===== src/rtl/sts2stl.sv =====
// rtl/sts2stl.sv - packs a 16-bit packet stream into 32-bit words
module sts2stl #(
    parameter int FIRST_HIGH = 1
) (
    input  logic        clk,
    input  logic        rst,
    input  logic [15:0] data_in_data,
    input  logic        data_in_valid,
    output logic        data_in_ready,
    input  logic        data_in_empty,
    input  logic        data_in_startofpacket,
    input  logic        data_in_endofpacket,
    output logic [31:0] data_out_data,
    output logic        data_out_valid,
    input  logic        data_out_ready,
    output logic [1:0]  data_out_empty,
    output logic        data_out_startofpacket,
    output logic        data_out_endofpacket,
    output logic        pkt_error
);

    typedef enum logic [1:0] {
        S_IDLE,
        S_LOW,
        S_HIGH
    } state_t;

    state_t      state;
    logic [15:0] hold_data;
    logic        hold_sop;
    logic        accept;
    logic        drain;

    // Ready is a function of the output register only, so it is 1 whenever the word slot is free.
    assign data_in_ready = rst || !data_out_valid || data_out_ready;
    assign accept        = data_in_valid && data_in_ready;
    assign drain         = data_out_valid && data_out_ready;

    function automatic logic [31:0] pack_word(input logic [15:0] first, input logic [15:0] second);
        return (FIRST_HIGH != 0) ? {first, second} : {second, first};
    endfunction

    always_ff @(posedge clk) begin
        if (rst) begin
            state                  <= S_IDLE;
            hold_data              <= 16'h0000;
            hold_sop               <= 1'b0;
            data_out_data          <= 32'h0000_0000;
            data_out_valid         <= 1'b0;
            data_out_empty         <= 2'd0;
            data_out_startofpacket <= 1'b0;
            data_out_endofpacket   <= 1'b0;
            pkt_error              <= 1'b0;
        end else begin
            pkt_error <= 1'b0;

            if (drain) begin
                data_out_valid         <= 1'b0;
                data_out_data          <= 32'h0000_0000;
                data_out_empty         <= 2'd0;
                data_out_startofpacket <= 1'b0;
                data_out_endofpacket   <= 1'b0;
            end

            // A load in the same cycle overrides the drain clear above.
            if (accept) begin
                if (state == S_HIGH && !data_in_startofpacket) begin
                    data_out_data          <= pack_word(hold_data, data_in_data);
                    data_out_valid         <= 1'b1;
                    data_out_startofpacket <= hold_sop;
                    data_out_endofpacket   <= data_in_endofpacket;
                    data_out_empty         <= data_in_endofpacket ? {1'b0, data_in_empty} : 2'd0;
                    hold_data              <= 16'h0000;
                    hold_sop               <= 1'b0;
                    state                  <= data_in_endofpacket ? S_IDLE : S_LOW;
                end else if (state == S_IDLE && !data_in_startofpacket) begin
                    pkt_error <= 1'b1;
                end else begin
                    // SOP inside a packet abandons the old one (and any held half).
                    if (data_in_startofpacket && state != S_IDLE) begin
                        pkt_error <= 1'b1;
                    end
                    if (data_in_endofpacket) begin
                        data_out_data          <= pack_word(data_in_data, 16'h0000);
                        data_out_valid         <= 1'b1;
                        data_out_startofpacket <= data_in_startofpacket;
                        data_out_endofpacket   <= 1'b1;
                        data_out_empty         <= {1'b1, data_in_empty};
                        hold_data              <= 16'h0000;
                        hold_sop               <= 1'b0;
                        state                  <= S_IDLE;
                    end else begin
                        hold_data <= data_in_data;
                        hold_sop  <= data_in_startofpacket;
                        state     <= S_HIGH;
                    end
                end
            end
        end
    end

endmodule


===== config.mk =====
export PLATFORM = asap7
export DESIGN_NAME = sts2stl
export DESIGN_NICKNAME = d
export VERILOG_FILES = /design/src/rtl/sts2stl.sv
export SDC_FILE = /design/constraint.sdc
export NUM_CORES = 1
export LEC_CHECK = 0
export ABC_AREA = 1
export BUFFER_PORTS_ARGS = -buffer_cell BUFx4_ASAP7_75t_R
export CAP_MARGIN = 30
export CORE_ASPECT_RATIO = 0.8
export CORE_MARGIN = 2
export CORE_UTILIZATION = 26
export CORNER = BC
export CTS_BUF_LIST = BUFx4_ASAP7_75t_R
export CTS_CLUSTER_SIZE = 40
export DETAILED_ROUTE_END_ITERATION = 16
export PLACE_DENSITY_LB_ADDON = 0.25
export SLEW_MARGIN = 10
export SYNTH_ARGS = -nofsm -noshare
export SYNTH_HDL_FRONTEND = slang
export SYNTH_SLANG_ARGS = --single-unit

===== constraint.sdc =====
# times in ps, capacitances in fF
create_clock -name clk -period 210 [get_ports clk]
set_clock_uncertainty 5 [all_clocks]
set_input_delay 21 -clock clk [delete_from_list [all_inputs] [get_ports clk]]
set_output_delay 21 -clock clk [all_outputs]
set_load 0.5 [all_outputs]

Word-level counts from Yosys, hierarchy flattened:

Cells that the tools add are included.

* register bits after elaboration: 57
* bits of input ports: 23
* output and inout port bits: 39
* word-level logic and storage cells: 63

* eq/ne operators: 2
* mux-type cells: 38
* bitwise operators: 1
* reduce and logical (&&, ||, !) cells: 13

Operators with widths (number)
* $mux W32: 5
* $mux W16: 3
* $mux W1: 22
* $mux W2: 8
* $logic_and A1 B1 Y1: 5
* $reduce_or A3 Y1: 1
* $eq A2 B2 Y1 const B: 1
* $logic_not A1 Y1: 2
* $logic_not A2 Y1: 1
* $logic_or A1 B1 Y1: 2
* $ne A2 B2 Y1 const B: 1
* $reduce_and A2 Y1: 1
* $reduce_bool A2 Y1: 1
* $not A1 Y1: 1

Longest topological paths before layout:

Gate-level depths: netlist of run 1.

* word-level depth: 6
* depth in mapped cells: 8
* mapped depth without buffers: 7

Worst setup path before layout of run 1:

No wires, ideal clock.

* path kind: reg-to-reg
* start point: register state[0]
* end point: register data_out_data[10]
* library setup time: 11.6 ps
* arrival time: 184.7 ps
* data required time: 193.4 ps
* slack: 8.7 ps
* cell stages (with the launch flop): 8
* path buffers: 1
* period minus slack after synthesis: 201.3 ps
* path through: DFFHQNx1 INVx1 NOR2x1 AOI21x1 NOR2x1 BUFx2 OAI21x1 AOI21x1

* longest elaborated chain between the ends: 5
* elaborated cells between the ends (all ways): 7
* classes of those cells: eq/ne (1); mux (3); reduce/logical (3)

Ends and longest elaborated chain
* start, declared: RTL line 28 `state_t state;`
* start signal, assigned: RTL line 75 `state <= data_in_endofpacket ? S_IDLE : S_LOW;`
* $logic_not A2 Y1: RTL line 76 `end else if (state == S_IDLE && !data_in_startofpacket) begin`
* $logic_and A1 B1 Y1: RTL line 76
* $mux W32: RTL line 76
* $mux W32 *: RTL line 67 `if (state == S_HIGH && !data_in_startofpacket) begin`
* $mux W32 *: RTL line 66 `if (accept) begin`
* end signal, assigned: RTL line 68 `data_out_data <= pack_word(hold_data, data_in_data);`
* end signal, assigned: RTL line 84 `data_out_data <= pack_word(data_in_data, 16'h0000);`
* end, declared: RTL line 13 `output logic [31:0] data_out_data,`

Mark *: on every way between the ends. The rest lies on a longest branch, timed or not.
A chain may end at the register's enable or synchronous reset.

Worst setup path after layout of run 1:

* start point: register state[0]
* end point: register hold_data[9]

* longest elaborated chain between the ends: 4
* elaborated cells between the ends (all ways): 7
* classes of those cells: eq/ne (2); mux (1); reduce/logical (4)

Ends and longest elaborated chain
* $eq A2 B2 Y1 or $logic_not A2 Y1 (tied branches): RTL line 67, 76
* $logic_and A1 B1 Y1 (on tied branches): RTL line 67, 76
* $ne A2 B2 Y1 (no line)
* $reduce_and A2 Y1 (no line)
* end signal, assigned: RTL line 93 `hold_data <= data_in_data;`
* end, declared: RTL line 29 `logic [15:0] hold_data;`

Parallel ways exist; a longest one is shown, timed or not.

==> metrics.txt, run 1 <==
max incr delay on CP=45 ps; Seq cells post-synth=57; global-route wire length before repair=about 1900 um; TritonCTS Buffers=9; Diodes inserted=0; Mapped Cells=444; total grt overflow=0; CTS Root Cell=BUFx4; die area=324 um2; Routed Antenna Nets=0; Hold Vio Cnt, Final=0; drt pass-1 iters=4; fin crit share=96.2%; Seq. cell area=about 17 um2; Worst path depth=7; Syn Area/Cell=0.114 um2; max_slew headroom=a little under three fifths; I/O Buffers=61; maximum vdd ir drop=between 5000 and 6000 uV; Fin Setup TNS=0 ps; HPWL Detailed=between 900 and 1000 um; leak pwr=~40 nW; CP Capture Type=register; Hold Crit Class=input port to register; Synth Cell Area=a little over 50 um2; worst-margin pin slew=between 100 and 150 ps; unrepaired setup endpoints after global routing=false; die width=~20 um; Placer Congestion=between 0.5 and 0.6; share of cells above drive strength 1=27.0%; TritonCTS Sinks=57; # rows=45; Yosys warnings=1; critical path class=register to register; crit path buf inv count=1; critical path, cell by cell=INVx1 > NOR2x1 > NAND2x1 > NAND2x1 > NOR2x2 > NAND2x1 > AOI21x1; CTS tree=done; WHS=3.54 ps; area occupied by multi-input gates=just under 30 um2; fin. max-slew vios=0; status=finished clean; vias per cell=approximately 6; via count=between 3000 and 4000; pin count of the biggest net entering global routing=54; initial DRC count=28; FMAX=~4900 MHz; Distinct cells, synth=21; WP data required=roughly 240 ps; worst-case reg-to-reg path depth=7; sequential area share after synthesis=32.7%; total length of routed wires=1210 um; worst hold path depth=3; Die H=between 15 and 20 um; synthesized net count=about 470; worst path arrival time=between 200 and 250 ps; synth top area cells=DFFHQNx1 (33%), NAND2x1 (18%), AOI21x1 (18%); Initial Util=26.9%; vias in the first global route=between 3000 and 4000; H-Tree Depth=3; filler instances=950; routed len/inst=approximately 2 um; pwr/cell area=approximately 15000 nW/um2; setup violators final=0; top-area cell type share of the netlist area=32.7%; Clock transition at path regs=approximately 16 ps; Layout area overhead=22.4%; CP Max Fanout=17; GRT Resource Usage Total=about 4.6%; family with the most delay on the worst path=simple AND/OR/NAND/NOR gates; post_cts resized=0; core area=~190 um2; # Max-Cap Violations=0; Synth area leader=DFFHQNx1; clock period minus worst slack=a little over 200 ps; most frequent CP cell=NAND2x1; Slowest cell on crit path=DFFHQNx1; CP Launch Type=register; Worst-Skew Late Latency=around 46 ps; DRC Markers=0; I/O pin cnt=62; Final nets=approximately 550; Clock Path Buffers=2
## stage by stage
stage | std cells | utilization [%] | area, um2 | worst slack, ps | total power [mW]
6_report | 620 | 32.9 | 62.2 | 7.95 | 0.944
5_1_grt | 620 | 32.9 | 62.2 | 1.60 | 0.975
4_1_cts | 618 | 32.8 | 62.0 | 10.1 | 0.952
3_5_place_dp | 585 | 31.4 | 59.3 | 8.82 | 0.661
3_3_place_gp | 585 | 31.4 | 59.3 | 11.2 | 0.660
2_1_floorplan | 444 | - | 50.8 | 8.66 | 0.598
## path summary, 6_finish.rpt
check | slack (ps) | start | to
min | 4 | data_in_startofpacket | pkt_error
min reg2reg | 41 | hold_data[3] | data_out_data[19]
max reg2reg | 8 | state[0] | hold_data[9]
max | 8 | state[0] | hold_data[9]
## layout make-up
type                            instances  share of cell area [%]
Timing Repair Buffer                   96                    15.1
Clock inverter                          5                   0.492
Sequential cell                        57                    26.7
Tap cell                               90                    4.22
Clock buffer                           11                    1.81
Inverter                               67                    4.78
Multi-Input combinational cell        294                    46.9
## worst min-delay path, delay by kind of cell
family,cells,cell delay (ps)
buffers and inverters,1,20
AOI/OAI and AO/OA,1,14
and+or+nand+nor,1,11
## cells by family (layout without fill, tap and decap cells)
family                 Yosys count  in the layout  share of synthesized area (%)
and+or+nand+nor                192            192                           33.9
AOI/OAI and AO/OA              102            102                           23.5
buffers and inverters           93            179                           9.91
DFF                             57             57                           32.7
## cell usage after synthesis
library cell  number
AND2x2            19
AND3x1             1
AOI211x1           1
AOI21x1           77
AOI22x1            1
BUFx2             19
BUFx3              5
BUFx4f             2
DFFHQNx1          57
INVx1             65
INVx2              1
INVx3              1
NAND2x1          104
NAND2x2            2
NAND3x1            1
NOR2x1            58
NOR2x2             1
NOR3x1             2
OA21x2             3
OAI21x1           20
OR2x2              4
## repair_timing
item | in CTS | in global routing
setup buffers | 0 | 2
hold buffers | 17 | 0
hold endpoints to repair | 36 | 0
setup endpoints to repair | 0 | 13
## sequential cells by signal (all words and copies together) (netlist names)
signal                  count
data_out_valid              1
state                       2
pkt_error                   1
hold_sop                    1
data_out_empty              2
hold_data                  16
data_out_startofpacket      1
data_out_endofpacket        1
data_out_data              32
## where the power goes
part           switching [mW]  internal [mW]
Combinational           0.129         0.0865
Clock                   0.158          0.133
Sequential            0.00675          0.431
Total                   0.294          0.650
## layout by cell type (no fill, tap or decap), types with 3 or more instances in the layout
| cell type | instances |
|---|---|
| BUFx6f | 6 |
| OA21x2 | 3 |
| BUFx3 | 12 |
| BUFx2 | 17 |
| NOR2x1 | 58 |
| DFFHQNx1 | 57 |
| BUFx4 | 72 |
| INVx1 | 65 |
| AOI21x1 | 77 |
| OAI21x1 | 20 |
| AND2x2 | 19 |
| INVx2 | 5 |
| OR2x2 | 4 |
| NAND2x1 | 104 |
## metal layers
| layer | vias up | track usage, % | wire length, um |
|---|---|---|---|
| M2 | 1986 | 10.8 | 543 |
| M4 | 31 | 2.18 | 98 |
| M5 | 0 | 1.06 | 36 |
| M6 | 0 | 0 | 0 |
| M7 | - | 0 | 0 |
| M3 | 149 | 8.39 | 528 |
| M1 | 1512 | - | - |
Power figures use the tool's default switching activity.
==> run 2: changes to the inputs <==
==> constraint.sdc (replaced) <==
# times in ps, capacitances in fF
create_clock -name clk -period 245 [get_ports clk]
set_clock_uncertainty 5 [all_clocks]
set_input_delay 24.5 -clock clk [delete_from_list [all_inputs] [get_ports clk]]
set_output_delay 24.5 -clock clk [all_outputs]
set_load 0.5 [all_outputs]
==> run 2 against run 1 <==
Critical path depth unchanged; total power fell by 16%; via count is 3.3% lower; clock power fell by 18%; flip-flop and latch count stayed put; fmax decreased by 1.0%; routed wire length fell by 2.6%; critical endpoint is now data_out_data[27]; highest routed layer unchanged.
==> metrics.txt, run 2 (synthesized netlist as in run 1, its figures left out) <==
Routed Antenna Nets=0; vias per cell=5.80; fin crit share=between 80% and 90%; HPWL Detailed=approximately 880 um; TritonCTS Buffers=9; Setup WS post-layout=between 40 and 50 ps; worst-margin pin slew=around 150 ps; critical path class=register to register; final core occ=32.5%; maximum vdd ir drop=3200 uV; Setup Slack @ Placement=34.8 ps; CP Max Fanout=34; CP Capture Type=register; Initial Util=26.9%; Pwr Total=0.793 mW; DRC Markers=0; clock period minus worst slack=around 200 ps; Placer Congestion=0.557; Seq pwr share=~47%; CTS Hold Buffers Added=17; Cell Area, Placed=roughly 59 um2; CTS tree=done; vias in the first global route=about 3400; WP data required=about 270 ps; # Max-Cap Violations=0; unrepaired setup endpoints after global routing=false; Hold Vio Cnt, Final=0; I/O pin cnt=62; filler instances=between 900 and 1000; sw frac=between 30% and 40%; max_slew headroom=a little over half; H-Tree Depth=3; Worst-Skew Late Latency=around 45 ps; CTS Root Cell=BUFx4; total grt overflow=0; Clock Path Buffers=2; Layout area overhead=20.8%; Diodes inserted=0; GRT Resource Usage Total=4.48%; initial DRC count=38; global-route wire length before repair=~1800 um; Hold Crit Class=input port to register; area occupied by multi-input gates=a little under 30 um2; # rows=45; Final nets=about 540; via count=3557; Seq. cell area=~17 um2; Top reg by flops=data_out_data; drt pass-1 iters=2; Combinational Power Share=22.4%; pin count of the biggest net entering global routing=54; max reg flops=32; pwr/cell area=around 13000 nW/um2; leak pwr=~39 nW; post-CTS setup buffer count=0; routed len/inst=1.92 um; internal power=0.544 mW; core area=approximately 190 um2; Die H=between 15 and 20 um; TritonCTS Sinks=57; Fin Setup TNS=0 ps; CP Launch Type=register; share of cells above drive strength 1=between 20% and 30%; die area=approximately 320 um2; FMAX=4900 MHz; total length of routed wires=1180 um; setup violators final=0; die width=a little under 20 um; most common cell after layout, fill and taps aside=NAND2x1; most frequent cells in the layout=NAND2x1 (104), AOI21x1 (77), BUFx4 (71), INVx1 (65), NOR2x1 (58); I/O Buffers=61; fin. max-slew vios=0; Clock transition at path regs=between 10 and 15 ps; post_cts resized=0; worst path arrival time=232 ps; net load switching power=0.250 mW; clock network power share=30.3%; Regs by FF count=data_out_data x32, hold_data x16; Finished Cell Area=between 60 and 70 um2; status=finished clean
## run 2: cell count changes in the layout (fill, tap and decap cells not counted), sizes merged
| cell | delta |
|---|---|
| BUF | -8 |
| INV | +1 |
## run 2: routing by layer
layer  up-vias  global-route usage [%]  routed length [um]
M1        1498                       -                   -
M2        1878                    10.5                 534
M3         149                    8.00                 509
M4          32                    2.33                  99
M5           0                    1.03                  34
M6           0                       0                   0
M7           -                       0                   0
## run 2: area by class of cell
| type | count | share of cell area (%) |
|---|---|---|
| clock buffer | 10 | 1.66 |
| sequential | 57 | 27.1 |
| timing repair buffer | 89 | 14.0 |
| multi-input combinational | 294 | 47.5 |
| clock inverter | 6 | 0.571 |
| inverter | 67 | 4.85 |
| tap | 90 | 4.28 |
## run 2: metrics by stage
stage               hold WS [ps]  std cells
finish                      7.31        613
global route                5.55        613
CTS                         5.92        613
detailed placement          41.8        580
global placement            41.9        580
floorplan                   24.3        444
## run 2: final timing paths
check | start | endpoint | slack (ps) | depth (start not counted)
hold / removal | data_in_empty | data_out_empty[0] | 7 | 5
setup / recovery | data_out_valid | data_out_data[27] | 41 | 7
setup reg to reg | data_out_valid | data_out_data[27] | 41 | 7
hold reg to reg | hold_sop | data_out_startofpacket | 41 | 3
## run 2: critical path, stage by stage, from the launching register on
cell and delay, ps:
DFFHQNx1 41, NOR2x1 17, AOI21x1 35, NAND2x1 16, INVx1 12, BUFx6f 29, AOI21x1 14, AOI21x1 9
## run 2: power groups by stage
stage          logic [mW]  registers, mW  clock network (mW)
2_1_floorplan       0.127          0.386                   0
3_5_place_dp        0.174          0.387                   0
5_1_grt             0.188          0.375               0.256
6_report            0.178          0.375               0.240
4_1_cts             0.180          0.375               0.245
3_3_place_gp        0.173          0.387                   0
